## src/rtl/matrix_row_loader_if.sv

```systemverilog
// Handshake bundles for the matrix row loader: the narrow input word stream
// and the registered narrow write port of the matrix RAM.

interface matrix_row_loader_if #(
  parameter int DATA_WIDTH = 32
);
  logic                    valid;
  logic                    ready;
  logic [DATA_WIDTH-1:0]   data;
  logic [DATA_WIDTH/8-1:0] strb;

  modport master (output valid, output data, output strb, input ready);
  modport slave  (input valid, input data, input strb, output ready);
endinterface

interface matrix_row_loader_mem_if #(
  parameter int ADDR_WIDTH = 32,
  parameter int DATA_WIDTH = 32
);
  logic                    write;
  logic [ADDR_WIDTH-1:0]   address;
  logic [DATA_WIDTH-1:0]   write_data;
  logic [DATA_WIDTH/8-1:0] write_strb;

  modport master (output write, output address, output write_data, output write_strb);
  modport slave  (input write, input address, input write_data, input write_strb);
endinterface

```

## src/rtl/matrix_row_loader.sv

```systemverilog
// Write-side sequencer for the write-narrow/read-wide matrix RAM. Turns a
// programmed (base, count) transfer plus a valid/ready word stream into
// registered narrow RAM writes, flags each completed wide row and pulses
// done when the transfer ends.

module matrix_row_loader #(
  parameter int DATA_RATIO = 8,
  parameter int ADDR_DEPTH = 32,
  parameter int ADDR_WIDTH = 32,
  parameter int DATA_WIDTH = 32,
  parameter int LEN_WIDTH  = 16
) (
  input  logic                          clk,
  input  logic                          rst,
  input  logic                          i_start,
  input  logic [ADDR_WIDTH-1:0]         i_base_addr,
  input  logic [LEN_WIDTH-1:0]          i_num_words,
  output logic                          o_busy,
  output logic                          o_done,
  matrix_row_loader_if.slave            s_if,
  matrix_row_loader_mem_if.master       mem_if,
  output logic                          o_row_done,
  output logic [$clog2(ADDR_DEPTH)-1:0] o_row_index
);

  localparam int TOTAL_WORDS = ADDR_DEPTH * DATA_RATIO;
  localparam int PTR_W       = $clog2(TOTAL_WORDS);
  localparam int LANE_W      = $clog2(DATA_RATIO);
  localparam int ROW_W       = $clog2(ADDR_DEPTH);
  localparam int STRB_W      = DATA_WIDTH / 8;

  typedef enum logic {
    IDLE,
    LOAD
  } state_t;

  state_t                r_state;
  logic [PTR_W-1:0]      r_ptr;
  logic [LEN_WIDTH-1:0]  r_remaining;
  logic                  r_busy;
  logic                  r_done;
  logic                  r_write;
  logic [ADDR_WIDTH-1:0] r_address;
  logic [DATA_WIDTH-1:0] r_writeData;
  logic [STRB_W-1:0]     r_writeStrb;
  logic                  r_rowDone;
  logic [ROW_W-1:0]      r_rowIndex;

  logic                  w_handshake;
  logic                  w_lastWord;
  logic                  w_rowEnd;
  logic [LANE_W-1:0]     w_lane;
  logic [ROW_W-1:0]      w_row;
  logic [PTR_W-1:0]      w_ptrNext;

  // Since DATA_RATIO is a power of two the pointer splits cleanly into
  // a row field (upper bits) and a lane field (lower bits).
  assign w_handshake = s_if.valid & r_busy;
  assign w_lastWord  = (r_remaining == LEN_WIDTH'(1));
  assign w_lane      = r_ptr[LANE_W-1:0];
  assign w_row       = r_ptr[PTR_W-1:LANE_W];
  assign w_rowEnd    = (w_lane == {LANE_W{1'b1}});
  assign w_ptrNext   = (r_ptr == PTR_W'(TOTAL_WORDS - 1)) ? '0 : r_ptr + PTR_W'(1);

  // Transfer sequencer: latches the request, issues one registered write
  // per accepted word and generates the row and transfer completion pulses.
  always_ff @(posedge clk) begin
    if (rst) begin
      r_state     <= IDLE;
      r_ptr       <= '0;
      r_remaining <= '0;
      r_busy      <= 1'b0;
      r_done      <= 1'b0;
      r_write     <= 1'b0;
      r_address   <= '0;
      r_writeData <= '0;
      r_writeStrb <= '0;
      r_rowDone   <= 1'b0;
      r_rowIndex  <= '0;
    end else begin
      r_done    <= 1'b0;
      r_write   <= 1'b0;
      r_rowDone <= 1'b0;
      case (r_state)
        IDLE: begin
          if (i_start) begin
            r_ptr       <= PTR_W'(i_base_addr % ADDR_WIDTH'(TOTAL_WORDS));
            r_remaining <= i_num_words;
            if (i_num_words == '0) begin
              r_done <= 1'b1;
            end else begin
              r_state <= LOAD;
              r_busy  <= 1'b1;
            end
          end
        end
        LOAD: begin
          if (w_handshake) begin
            r_write     <= 1'b1;
            r_address   <= ADDR_WIDTH'(r_ptr);
            r_writeData <= s_if.data;
            r_writeStrb <= s_if.strb;
            if (w_rowEnd || w_lastWord) begin
              r_rowDone  <= 1'b1;
              r_rowIndex <= w_row;
            end
            r_ptr       <= w_ptrNext;
            r_remaining <= r_remaining - LEN_WIDTH'(1);
            if (w_lastWord) begin
              r_state <= IDLE;
              r_busy  <= 1'b0;
              r_done  <= 1'b1;
            end
          end
        end
        default: begin
          r_state <= IDLE;
          r_busy  <= 1'b0;
        end
      endcase
    end
  end

  assign o_busy            = r_busy;
  assign o_done            = r_done;
  assign s_if.ready        = r_busy;
  assign mem_if.write      = r_write;
  assign mem_if.address    = r_address;
  assign mem_if.write_data = r_writeData;
  assign mem_if.write_strb = r_writeStrb;
  assign o_row_done        = r_rowDone;
  assign o_row_index       = r_rowIndex;

endmodule

```

## src/flat_wrapper.sv

```systemverilog
// flat-port wrapper written by rule: the top's interface ports become plain ports
module matrix_row_loader_flat 
#(
  parameter int DATA_RATIO = 8,
  parameter int ADDR_DEPTH = 32,
  parameter int ADDR_WIDTH = 32,
  parameter int DATA_WIDTH = 32,
  parameter int LEN_WIDTH  = 16
)
  (clk, rst, i_start, i_base_addr, i_num_words, o_busy, o_done, o_row_done, o_row_index, s_if_valid, s_if_data, s_if_strb, s_if_ready, mem_if_write, mem_if_address, mem_if_write_data, mem_if_write_strb);
  matrix_row_loader_if #(.DATA_WIDTH(DATA_WIDTH)) s_if_i ();
  matrix_row_loader_mem_if #(.ADDR_WIDTH(ADDR_WIDTH), .DATA_WIDTH(DATA_WIDTH)) mem_if_i ();
  input  logic clk;
  input  logic rst;
  input  logic i_start;
  input  logic [ADDR_WIDTH-1:0] i_base_addr;
  input  logic [LEN_WIDTH-1:0] i_num_words;
  output logic o_busy;
  output logic o_done;
  output logic o_row_done;
  output logic [$clog2(ADDR_DEPTH)-1:0] o_row_index;
  input wire logic [$bits(s_if_i.valid)-1:0] s_if_valid;
  input wire logic [$bits(s_if_i.data)-1:0] s_if_data;
  input wire logic [$bits(s_if_i.strb)-1:0] s_if_strb;
  output wire logic [$bits(s_if_i.ready)-1:0] s_if_ready;
  output wire logic [$bits(mem_if_i.write)-1:0] mem_if_write;
  output wire logic [$bits(mem_if_i.address)-1:0] mem_if_address;
  output wire logic [$bits(mem_if_i.write_data)-1:0] mem_if_write_data;
  output wire logic [$bits(mem_if_i.write_strb)-1:0] mem_if_write_strb;
  assign s_if_i.valid = s_if_valid;
  assign s_if_i.data = s_if_data;
  assign s_if_i.strb = s_if_strb;
  assign s_if_ready = s_if_i.ready;
  assign mem_if_write = mem_if_i.write;
  assign mem_if_address = mem_if_i.address;
  assign mem_if_write_data = mem_if_i.write_data;
  assign mem_if_write_strb = mem_if_i.write_strb;
  matrix_row_loader #(.DATA_RATIO(DATA_RATIO), .ADDR_DEPTH(ADDR_DEPTH), .ADDR_WIDTH(ADDR_WIDTH), .DATA_WIDTH(DATA_WIDTH), .LEN_WIDTH(LEN_WIDTH)) u_core (.clk(clk), .rst(rst), .i_start(i_start), .i_base_addr(i_base_addr), .i_num_words(i_num_words), .o_busy(o_busy), .o_done(o_done), .s_if(s_if_i), .mem_if(mem_if_i), .o_row_done(o_row_done), .o_row_index(o_row_index));
endmodule
```

## config.mk

```make
export PLATFORM = asap7
export DESIGN_NAME = matrix_row_loader_flat
export DESIGN_NICKNAME = d
export VERILOG_FILES = /design/src/rtl/matrix_row_loader_if.sv /design/src/rtl/matrix_row_loader.sv /design/src/flat_wrapper.sv
export SDC_FILE = /design/constraint.sdc
export NUM_CORES = 1
export LEC_CHECK = 0
export ABC_AREA = 1
export BUFFER_PORTS_ARGS = -buffer_cell BUFx4_ASAP7_75t_R
export CAP_MARGIN = 20
export CORE_ASPECT_RATIO = 1.2
export CORE_UTILIZATION = 52
export CORNER = TC
export CTS_CLUSTER_SIZE = 14
export DETAILED_ROUTE_END_ITERATION = 8
export GPL_ROUTABILITY_DRIVEN = 0
export PLACE_DENSITY = 0.83
export SETUP_SLACK_MARGIN = 10.0
export SLEW_MARGIN = 0
export SYNTH_ARGS = -nofsm -noshare
export SYNTH_HDL_FRONTEND = slang
export SYNTH_SLANG_ARGS = --single-unit
```

## constraint.sdc

```tcl
# times in ps, capacitances in fF
create_clock -name clk -period 253 [get_ports clk]
set_clock_uncertainty 5 [all_clocks]
set_input_delay 25.3 -clock clk [delete_from_list [all_inputs] [get_ports clk]]
set_output_delay 25.3 -clock clk [all_outputs]
set_load 0.5 [all_outputs]
```

======== Word level (Yosys, flattened, before mapping) ========
Index checks and enable logic that the tools add are counted.
operators by class
  bitwise operators ....................... 3
  reductions and logical operators ........ 8
  $add $sub $neg .......................... 2
  muxes and demuxes ....................... 24
  eq/ne operators ......................... 7
operators by type and width
  operator                                                                 count
  16-bit 2-to-1 mux                                                        2
  16-bit one-hot mux with 2 select lines                                   1
  8-bit 2-to-1 mux                                                         3
  16-bit by 1-bit equality test with 1-bit output (second input constant)  1
  16-bit logical NOT                                                       1
  8-bit one-hot mux with 2 select lines                                    1
  16-bit by 1-bit subtractor with 16-bit output (second input constant)    1
  1-bit 2-to-1 mux                                                         14
  8-bit by 1-bit adder with 8-bit output (second input constant)           1
  8-bit equality test (second input constant)                              1
  2-bit != test (second input constant)                                    4
  1-bit one-hot mux with 2 select lines                                    3
  2-bit AND reduction                                                      2
  4-bit AND reduction                                                      1
  3-bit equality test (second input constant)                              1
  3-bit AND reduction                                                      1
  3-bit OR reduction                                                       1
  1-bit inverter                                                           2
  2-bit OR reduction                                                       1
  1-bit bitwise AND                                                        1
  1-bit logical OR                                                         1
storage, ports and cells
  bits of input ports ..................... 88
  output and inout bits ................... 78
  logic and storage cells ................. 55
  register bits ........................... 78

======== Depth between registers and ports, before layout ========
Gate-level depths: netlist (run 1).
  depth after elaboration ................. 4
  gate-level depth with buffers ........... 8
  gate-level depth less buffers ........... 8

======== Worst setup path after synthesis (run 1) ========
OpenSTA, ideal clock, no wires.
  path type ............................... register to register
  start point ............................. register u_core.r_remaining[0]
  end point ............................... register u_core.r_remaining[15]
  setup time .............................. 21.6 ps
  setup slack ............................. 14.3 ps
  period minus slack after synthesis ...... 238.7 ps
  cell stages (with the launch flop) ...... 8
  data arrival time ....................... 212.1 ps
  data required time ...................... 226.4 ps
  buffers on the path ..................... 0
  cell sequence ........................... DFFHQNx1 -> NAND2x2 -> NOR2x1 -> NAND2x1 -> NOR2x1 -> OAI21x1 -> OAI21x1 -> AOI21x1
on the way
  word-level cells in the longest chain between the ends .. 3
ends and longest elaborated chain
  item                                           line                      text
  start, declared                                matrix_row_loader.sv:39   logic [LEN_WIDTH-1:0] r_remaining;
  start signal, assigned                         matrix_row_loader.sv:88   r_remaining <= i_num_words;
  start signal, assigned                         matrix_row_loader.sv:108  r_remaining <= r_remaining - LEN_WIDTH'(1);
  16-bit by 1-bit subtractor with 16-bit output  matrix_row_loader.sv:108
  16-bit 2-to-1 mux                              matrix_row_loader.sv:98   if (w_handshake) begin
  16-bit one-hot mux with 2 select lines         matrix_row_loader.sv:84   case (r_state)
No other way between the ends. The select of a mux whose other input is x is not followed.
A chain may end at the register's enable or synchronous reset.

======== Final worst setup path (run 1) ========
  start point ............................. register u_core.r_remaining[3]
  end point ............................... register u_core.r_rowIndex[3], in the netlist u_core.o_row_index[3]
on the way
  word-level cells in the longest chain between the ends .. 3
ends and longest elaborated chain
  item                                             line                      text
  16-bit by 1-bit equality test with 1-bit output  matrix_row_loader.sv:59   assign w_lastWord = (r_remaining == LEN_WIDTH'(1));
  1-bit logical OR                                 matrix_row_loader.sv:103  if (w_rowEnd || w_lastWord) begin
  3-bit AND reduction (no line)                    --
  end signal, assigned                             matrix_row_loader.sv:105  r_rowIndex <= w_row;
  end, declared                                    matrix_row_loader.sv:47   logic [ROW_W-1:0] r_rowIndex;
No other way between the ends.

==> results of run 1 <==
==> final cells by class <==
cell class	instances	area, um2	share of cell area (%)
Clock inverter	2	0.190	0.225
Clock buffer	14	2.00	2.37
Timing Repair Buffer	237	21.5	25.5
Tie cell	24	1.05	1.25
Inverter	76	3.40	4.04
Sequential cell	78	22.7	27.0
Multi-Input combinational cell	292	30.8	36.6
Tap cell	86	2.51	2.98
==> metrics by stage <==
stage	cells	hold slack (ps)	cell area, um2	utilization (%)
6_report	809	3.61	84.2	73.8
5_1_grt	809	-0.380	84.2	73.8
4_1_cts	774	0.00302	81.4	71.3
3_5_place_dp	696	48.2	74.6	65.4
3_3_place_gp	696	47.7	74.6	65.4
2_1_floorplan	523	26.7	62.0	-
==> synthesized netlist by cell type, drive strengths merged, types with 2 or more instances <==
cell type	instances	area (um2)
AOI221	2	0.408
OR4	4	0.408
NOR2	35	3.30
DFFHQN	78	22.7
OAI21	18	2.10
BUF	53	4.13
NAND3	10	1.60
AO21	29	2.55
XOR2	3	0.481
NAND2	33	3.24
AOI21	30	3.50
NOR3	2	0.321
AND2	16	1.46
INV	76	3.38
OA21	96	9.80
OR3	7	0.612
==> layout by cell type, fill, tap and decap left out, types with 5 or more instances in the layout <==
cell type	synthesis	final
AND2x2	15	15
AO21x1	28	28
AOI21x1	30	30
BUFx2	47	88
BUFx3	3	26
BUFx4	0	126
BUFx6f	3	5
DFFHQNx1	78	78
INVx1	74	73
NAND2x1	27	27
NAND2x2	6	6
NAND3x1	10	10
NOR2x1	31	29
NOR2x2	4	6
OA21x2	96	96
OAI21x1	18	18
OR3x1	7	7
TIELOx1	1	24
==> kinds of logic after synthesis <==
logic type             share of synthesized area [%]
other                                         0.0717
AND/OR/NAND/NOR                                 18.1
buffers and inverters                           12.3
AO/OA/AOI/OAI                                   31.4
flip-flops                                      37.3
XOR/XNOR                                       0.789
==> repair_timing <==
action                                  in CTS  in global routing
endpoints found under the hold margin       56                 28
setup buffers                                2                  7
hold buffers                                60                 28
pin swaps                                    1                  5
endpoints found under the setup margin      29                 15
resized for setup                            2                  3
==> registers in the layout, summed over array words and instances (netlist names), 4 cells and up <==
name                      count
u_core.mem_if.address         8
u_core.mem_if.write_data     32
u_core.mem_if.write_strb      4
u_core.o_row_index            5
u_core.r_ptr                  8
u_core.r_remaining           16
==> routing by layer <==
layer  wire [um]  global-route usage [%]  vias up
M1             -                       -     2006
M2           471                    20.2     2645
M3           782                    23.1      289
M4           131                    2.92       91
M5            74                    3.78        0
M6             0                       0        0
M7             0                       0        -
==> path summary, 6_finish.rpt <==
| check | start | to | slack, ps | cells past startpoint |
|---|---|---|---|---|
| max | u_core.r_remaining[3]$_SDFFE_PP0P_ | u_core.o_row_index[3]$_SDFFE_PP0P_ | 13 | 7 |
| min | i_num_words[4] | u_core.r_remaining[4]$_SDFFE_PP0P_ | 4 | 4 |
| max reg2reg | u_core.r_remaining[3]$_SDFFE_PP0P_ | u_core.o_row_index[3]$_SDFFE_PP0P_ | 13 | 7 |
| min reg2reg | u_core.mem_if.address[1]$_SDFFE_PP0P_ | u_core.mem_if.address[1]$_SDFFE_PP0P_ | 48 | 1 |
==> power by group <==
part | total (W) | leakage [nW] | internal, W | switching, W
logic | 0.000246 | 64.3 | 0.000128 | 0.000118
clock network | 0.000289 | 2.91 | 0.000155 | 0.000134
registers | 0.000403 | 17.3 | 0.000388 | 0.0000144
==> worst max-delay path: stages, from the launching register on <==
cell,delay [ps]
DFFHQNx1,66
NAND2x1,31
NOR2x1,18
NAND3x1,25
OAI21x1,15
BUFx6f,27
AO21x1,26
AOI21x1,12
==> run summary, run 1 <==
Status - finished, final reports clean
Critical path peak fanout - 11
Post-Route WL - 1460 um
Die H - 13.9 um
FFs w/ async S/R, synth - 0%
Post-place setup slack - 3.37 ps
Relative slew slack - 75.1%
Seq cells post-synth - 78
Floorplan row count - 43
H-tree depth - 3
Slew Viols, Final - 0
Die area - 165 um2
Nets - 806
Worst Setup Slack, final - 12.8 ps
Via-per-instance ratio - 6.22
Routed Antenna Nets - 0
Fill count - 528
DR pass1 iterations - 3
PortBufs - 117
Area Growth Syn to Fin - 38.0%
Hold Fails Final Rpt - 0
Max Cap Viol - 0
Largest net degree at the start of global routing - 51
Final min period - 240 ps
Setup tns final - 0 ps
Leak - 84.5 nW
CTS root buf - BUFx4
Detail Placement HPWL - 1010 um
Initial core utilization - 53.4%
Deepest clock path buffer count - 2
Synthesized area - 61.0 um2
Clk slew on worst S/H paths - 24 ps
CP arrival - 286 ps
PwrDens - 11100 mW/mm2
Worst vdd ir - 6510 uV
Vias in the first global route - 4772
Avg WL per Cell - 1.80 um
DR iter-0 viols - 98
RSZ-0062 raised after global routing - yes
Die X - 11.9 um
CP startpoint kind - flip-flop
Avg Inst Size Synth - 0.122 um2
Register area share after synthesis - 37.3%
Fraction of layout cells with a size suffix above 1 - 53.4%
Core ar. - 114 um2
Gate Count Post-Synth - 500
Drt drc - 0
CTS sink cnt - 78
GRT Total Usage - 10.3%
First-pass GRT wire length - 2200 um
CP required - 299 ps
Via Count - 5031
# diodes - 0
YS warnings - 1
Top FF cell, synth - DFFHQNx1
Crit Path Class - flip-flop to flip-flop
IO Pins - 166
Total chip power - 0.000937 W
CTS buffer count - 9
Synth cell types - 32
Kind of end point of the critical path - flip-flop
Crit share post-route - 94.9%
Clock network latency to the later pin of the worst-skew pair - 64 ps
Hold crit path type - input port to flip-flop
Total grt overflow - 0
Fmax - 4.16 GHz
Worst-Margin Slew - 79.8 ps
CTS tree - done
Final setup fails - 0
No activity file was read; power rests on OpenSTA's default activity.
==> inputs of run 2 (changes only) <==
--- a/config.mk
+++ b/config.mk
@@ -6,7 +6,7 @@
 export NUM_CORES = 1
 export LEC_CHECK = 0
 export ABC_AREA = 1
-export BUFFER_PORTS_ARGS = -buffer_cell BUFx4_ASAP7_75t_R
+export BUFFER_PORTS_ARGS = -buffer_cell BUFx2_ASAP7_75t_R
 export CAP_MARGIN = 20
 export CORE_ASPECT_RATIO = 1.2
 export CORE_UTILIZATION = 52
@@ -14,6 +14,7 @@
 export CTS_CLUSTER_SIZE = 14
 export DETAILED_ROUTE_END_ITERATION = 8
 export GPL_ROUTABILITY_DRIVEN = 0
+export HOLD_SLACK_MARGIN = 12.0
 export PLACE_DENSITY = 0.83
 export SETUP_SLACK_MARGIN = 10.0
 export SLEW_MARGIN = 0
==> run 2 against run 1 <==
  * Register-to-register slack gained 3 ps
  * Total power fell by 5.1%
  * Final cell count grew 7.9%
  * Combinational power is 3% higher
  * Critical endpoint is now u_core.o_row_index[2]$_SDFFE_PP0P_
==> run summary, run 2 (same netlist as run 1, synthesis figures left out) <==
Status - finished, final reports clean
Commonest non-fill, non-tap cell in the layout - BUFx2
Clock network latency to the later pin of the worst-skew pair - 65 ps (about the same)
CTS tree - done
H-tree depth - 3 (unchanged)
Die H - 13.9 um (unchanged)
IO Pins - 166 (unchanged)
Worst vdd ir - 5280 uV (-19%)
Hold Fails Final Rpt - 0 (unchanged)
Max reg flops - 32 (unchanged)
Fraction of layout cells with a size suffix above 1 - 57.1% (+3.7 points)
GRT Total Usage - 11.0% (+0.65 points)
CTS buffer count - 9 (unchanged)
Die X - 11.9 um (unchanged)
Clk slew on worst S/H paths - 26 ps (+2 ps)
CP required - 297 ps (-2 ps)
Cell area after layout - 85.2 um2 (+1.2%)
Final min period - 238 ps (-2.51 ps)
Floorplan row count - 43 (unchanged)
Detail Placement HPWL - 951 um (-5.5%)
Core ar. - 114 um2 (unchanged)
R2R setup slack - 15 ps (+3 ps)
Die area - 165 um2 (unchanged)
Largest net degree at the start of global routing - 51 (unchanged)
Final setup fails - 0 (unchanged)
Drt drc - 0 (unchanged)
Max Cap Viol - 0 (unchanged)
Initial core utilization - 53.4% (unchanged)
CTS sink cnt - 78 (unchanged)
Avg WL per Cell - 1.73 um (-3.8%)
Via Count - 5394 (+7.2%)
CTS root buf - BUFx4
RSZ-0062 raised after global routing - yes
DR pass1 iterations - 4 (+1)
PortBufs - 117 (unchanged)
Placement Cell Area - 70.8 um2 (-5.1%)
Post-Route WL - 1510 um (+3.8%)
Leak - 80.8 nW (-4.4%)
Vias in the first global route - 5246 (+9.9%)
Deepest clock path buffer count - 2 (unchanged)
Most frequent cells in the layout - BUFx2 (266), OA21x2 (96), DFFHQNx1 (78), INVx1 (73)
Relative slew slack - 62.3% (-13 points)
Fmax - 4.21 GHz (+1.1%)
DR iter-0 viols - 65 (-34%)
First-pass GRT wire length - 2350 um (+7.1%)
PwrDens - 10400 mW/mm2 (-6.2%)
Crit Path Class - flip-flop to flip-flop
Setup tns final - 0 ps (unchanged)
Via-per-instance ratio - 6.18 (-0.64%)
Hold crit path type - input port to flip-flop
Total grt overflow - 0 (unchanged)
Kind of end point of the critical path - flip-flop
Slew Viols, Final - 0 (unchanged)
Critical path peak fanout - 11 (unchanged)
Nets - 870 (+7.9%)
# diodes - 0 (unchanged)
CP arrival - 281 ps (-5 ps)
CP startpoint kind - flip-flop
Crit share post-route - 94.0% (-0.99 points)
Area Growth Syn to Fin - 39.7%
Worst-Margin Slew - 121 ps (+40.9 ps)
Routed Antenna Nets - 0 (unchanged)
[run 2: final timing paths]
path | startpoint | to | cells after the start
setup / recovery | u_core.r_remaining[14]$_SDFFE_PP0P_ | u_core.o_row_index[2]$_SDFFE_PP0P_ | 7
hold / removal | i_num_words[2] | u_core.r_remaining[2]$_SDFFE_PP0P_ | 5
setup reg to reg | u_core.r_remaining[14]$_SDFFE_PP0P_ | u_core.o_row_index[2]$_SDFFE_PP0P_ | 7
hold reg to reg | u_core.mem_if.address[1]$_SDFFE_PP0P_ | u_core.mem_if.address[1]$_SDFFE_PP0P_ | 1
[run 2: timing repair]
item | 4_1_cts | 5_1_grt
endpoints found under the hold margin | 57 | 6
pin swaps | 1 | 6
resized for setup | 1 | 6
setup endpoints to repair | 6 | 27
hold buffers | 143 | 6
setup buffers | 3 | 14
[run 2: cell type report]
cell class | count | area [um2]
tap | 86 | 2.51
multi-input combinational | 292 | 30.7
timing repair buffer | 301 | 23.0
clock inverter | 4 | 0.335
tie | 24 | 1.05
clock buffer | 12 | 1.36
fill | 496 | 28.9
sequential | 78 | 22.7
inverter | 76 | 3.41
[run 2: metal layers]
layer / routed length (um) / GRT usage, %
M4: 161 / 3.07
M7: 0 / 0
M3: 797 / 24.8
M2: 471 / 21.3
M5: 83 / 3.83
M6: 0 / 0
[run 2: critical path, stage by stage (launching register included)]
cell and delay [ps]:
DFFHQNx1 66, NAND2x1 28, NOR2x1 16, NAND3x1 24, OAI21x1 14, BUFx6f 26, AO21x1 26, AOI21x1 13
[run 2: where the power goes]
group / switching [W] / internal, W / total, W
logic: 0.000123 / 0.000129 / 0.000253
registers: 0.0000139 / 0.000388 / 0.000402
clock network: 0.000133 / 0.000102 / 0.000235
total: 0.000270 / 0.000620 / 0.000890
[run 2: per-stage QoR]
| step | worst slack, ps | instances | utilization (%) | hold WS [ps] | total power, W |
|---|---|---|---|---|---|
| detailed placement | 7.88 | 691 | 62.1 | 46.3 | 0.000613 |
| global route | 6.43 | 873 | 74.6 | 12.6 | 0.000914 |
| CTS | 10.0 | 853 | 73.0 | 11.8 | 0.000874 |
| floorplan | 14.3 | 523 | - | 26.7 | 0.000575 |
| finish | 15.3 | 873 | 74.6 | 12.6 | 0.000890 |
| global placement | 11.3 | 691 | 62.1 | 45.3 | 0.000610 |
==> inputs of run 3 (changes only) <==
--- a/config.mk
+++ b/config.mk
@@ -11,6 +11,7 @@
 export CORE_ASPECT_RATIO = 1.2
 export CORE_UTILIZATION = 52
 export CORNER = TC
+export CTS_BUF_LIST = BUFx4_ASAP7_75t_R
 export CTS_CLUSTER_SIZE = 14
 export DETAILED_ROUTE_END_ITERATION = 8
 export GPL_ROUTABILITY_DRIVEN = 0
==> run 3 against run 2 <==
  * Maximum frequency decreased by 0.17%
  * Final cell count decreased by 0.11%
  * First-iteration DRC count is 42% lower
  * Non-clock buffer count decreased by 1
  * Register-to-register slack about the same
  * Largest power group unchanged
  * Highest routed layer unchanged
  * Routed wire length decreased by 2.9%
  * Sequential power hardly changed
==> run summary, run 3 (same netlist as run 1, synthesis figures left out) <==
Status - finished, final reports clean
Critical path peak fanout - 11 (unchanged)
Comb pwr share - 29.2% (+0.8 points)
Vias in the first global route - 5227 (-0.36%)
Crit Path Class - flip-flop to flip-flop
Setup tns final - 0 ps (unchanged)
Sw Share - 31.3% (+0.92 points)
Dpl cells - 691 (unchanged)
DR iter-0 viols - 38 (-42%)
Core ar. - 114 um2 (unchanged)
Kind of end point of the critical path - flip-flop
Max reg flops - 32 (unchanged)
Area Growth Syn to Fin - 39.1%
Fin cells - 872 (-0.11%)
Reg2reg end - u_core.o_row_index[2]$_SDFFE_PP0P_
Hold Fails Final Rpt - 0 (unchanged)
CP arrival - 281 ps (about the same)
DR pass1 iterations - 3 (-1)
Final min period - 238 ps (+0.395 ps)
Hold crit path type - input port to flip-flop
Routing usage on M4 - 2.97% (-0.099 points)
PortBufs - 117 (unchanged)
CTS buffer count - 9 (unchanged)
Fmax - 4.20 GHz (-0.17%)
Clk pwr share - 24.1% (-2.3 points)
CP cell instances - NAND2x2 -> NOR2x2 -> NAND2x1 -> OAI21x1 -> BUFx6f -> AO21x1 -> AOI21x1
Relative slew slack - 63.4% (+1.1 points)
CP max-delay cell - DFFHQNx1
GRT Total Usage - 10.8% (-0.20 points)
Worst Setup Slack, final - 14.9 ps (-0.395 ps)
Deepest clock path buffer count - 2 (unchanged)
Total chip power - 0.000861 W (-3.2%)
Worst-Margin Slew - 117 ps (-3.50 ps)
Post-place setup slack - 7.88 ps (unchanged)
IO Pins - 166 (unchanged)
Drt drc - 0 (unchanged)
GRT M3 Usage - 24.0% (-0.83 points)
Floorplan row count - 43 (unchanged)
Delay-heaviest family, CP - simple AND/OR/NAND/NOR gates
Register share of total power - 46.7% (+1.5 points)
Routed Antenna Nets - 0 (unchanged)
Die area - 165 um2 (unchanged)
Post-Route WL - 1470 um (-2.9%)
Sw Pwr - 0.000269 W (-0.28%)
Commonest non-fill, non-tap cell in the layout - BUFx2
Hold Path Stages - 5 (unchanged)
Final setup fails - 0 (unchanged)
Avg WL per Cell - 1.69 um (-2.8%)
Slew Viols, Final - 0 (unchanged)
PwrDens - 10200 mW/mm2 (-2.8%)
Worst R2R Start - u_core.r_remaining[5]$_SDFFE_PP0P_
CP required - 296 ps (about the same)
CP startpoint kind - flip-flop
H-tree depth - 3 (unchanged)
Crit share post-route - 94.1% (+0.16 points)
Nets - 869 (-0.11%)
Most frequent cells in the layout - BUFx2 (265), OA21x2 (96), DFFHQNx1 (78), INVx1 (73)
Clk slew on worst S/H paths - 25 ps (about the same)
Clock network latency to the later pin of the worst-skew pair - 64 ps (about the same)
Via-per-instance ratio - 6.03 (-2.4%)
Largest net degree at the start of global routing - 51 (unchanged)
Sum of buffers and inverters on the critical path - 1 (unchanged)
GR Layer Usage M2 - 21.0% (-0.25 points)
Via Count - 5260 (-2.5%)
Worst path max stage delay - 65 ps (about the same)
CTS sink cnt - 78 (unchanged)
CTS root buf - BUFx4
Die H - 13.9 um (unchanged)
Detail Placement HPWL - 951 um (unchanged)
Initial core utilization - 53.4% (unchanged)
Die X - 11.9 um (unchanged)
Most Crowded Layer GR - M3
# diodes - 0 (unchanged)
Worst vdd ir - 5110 uV (-3.3%)
End point of the critical path - u_core.o_row_index[2]$_SDFFE_PP0P_
Max Cap Viol - 0 (unchanged)
CTS tree - done
Worst path depth - 7 (unchanged)
R2R setup slack - 15 ps (about the same)
Cell-internal power - 0.000592 W (-4.5%)
Fraction of layout cells with a size suffix above 1 - 57.0% (about the same)
Total grt overflow - 0 (unchanged)
RSZ-0062 raised after global routing - yes
First-pass GRT wire length - 2330 um (-1.1%)
Worst hold slack - 13.7 ps (+1.14 ps)
Leak - 80.3 nW (-0.61%)
FF-to-FF path depth - 7 (unchanged)
Crit. Startpoint - u_core.r_remaining[5]$_SDFFE_PP0P_
[run 3: changes by cell type in the layout (fill, tap and decap cells not counted)]
| cell | before | now |
|---|---|---|
| BUFx10 | 1 | 0 |
| INVx2 | 1 | 4 |
| BUFx4f | 2 | 0 |
| BUFx2 | 266 | 265 |
[run 3: stage by stage]
step                area, um2  utilization, %
floorplan                62.0               -
global placement         70.8            62.1
detailed placement       70.8            62.1
CTS                      82.8            72.6
global route             84.8            74.4
finish                   84.8            74.4
[run 3: layer usage]
layer  part of all wire (%)  up-vias  wire, um
M7                        0        -         0
M6                        0        0         0
M1                        -     2132         -
M2                       31     2706       458
M4                       11       95       155
M3                       53      327       779
M5                      5.2        0        77
[run 3: how the worst min path moves through the flow]
stage                              start                                        end
after floorplan           i_base_addr[3]               u_core.r_ptr[3]$_SDFFE_PP0P_
after global placement    i_base_addr[3]               u_core.r_ptr[3]$_SDFFE_PP0P_
after detailed placement  i_base_addr[3]               u_core.r_ptr[3]$_SDFFE_PP0P_
after CTS                  s_if_data[27]  u_core.mem_if.write_data[27]$_SDFFE_PP0P_
after global routing      i_num_words[4]         u_core.r_remaining[4]$_SDFFE_PP0P_
final                     i_num_words[2]         u_core.r_remaining[2]$_SDFFE_PP0P_
[run 3: area by class of cell]
cell class / instances / area [um2]
inverters: 76 / 3.41
well taps: 86 / 2.51
clock buffers: 9 / 0.919
multi-input cells: 292 / 30.7
clock inverters: 7 / 0.510
repair buffers: 300 / 23.0
tie cells: 24 / 1.05
flip-flops and latches: 78 / 22.7
fillers: 524 / 29.3
[run 3: worst reg2reg max path: stages, from the launching register on]
cell and delay, ps:
DFFHQNx1 65, NAND2x2 28, NOR2x2 22, NAND2x1 23
OAI21x1 13, BUFx6f 26, AO21x1 28, AOI21x1 13
[run 3: repair_timing]
action	CTS	global route
endpoints found under the hold margin	57	8
endpoints found under the setup margin	6	20
pin swaps	1	6
hold buffers	140	8
gates resized for setup	1	6
setup buffers	3	14
[run 3: power by group through the flow]
stage	Sequential, W	Combinational [W]	Clock [W]
after floorplan	0.000417	0.000157	0
after global placement	0.000418	0.000192	0
after detailed placement	0.000418	0.000195	0
after CTS	0.000402	0.000236	0.000209
after global routing	0.000403	0.000263	0.000219
final	0.000402	0.000251	0.000208
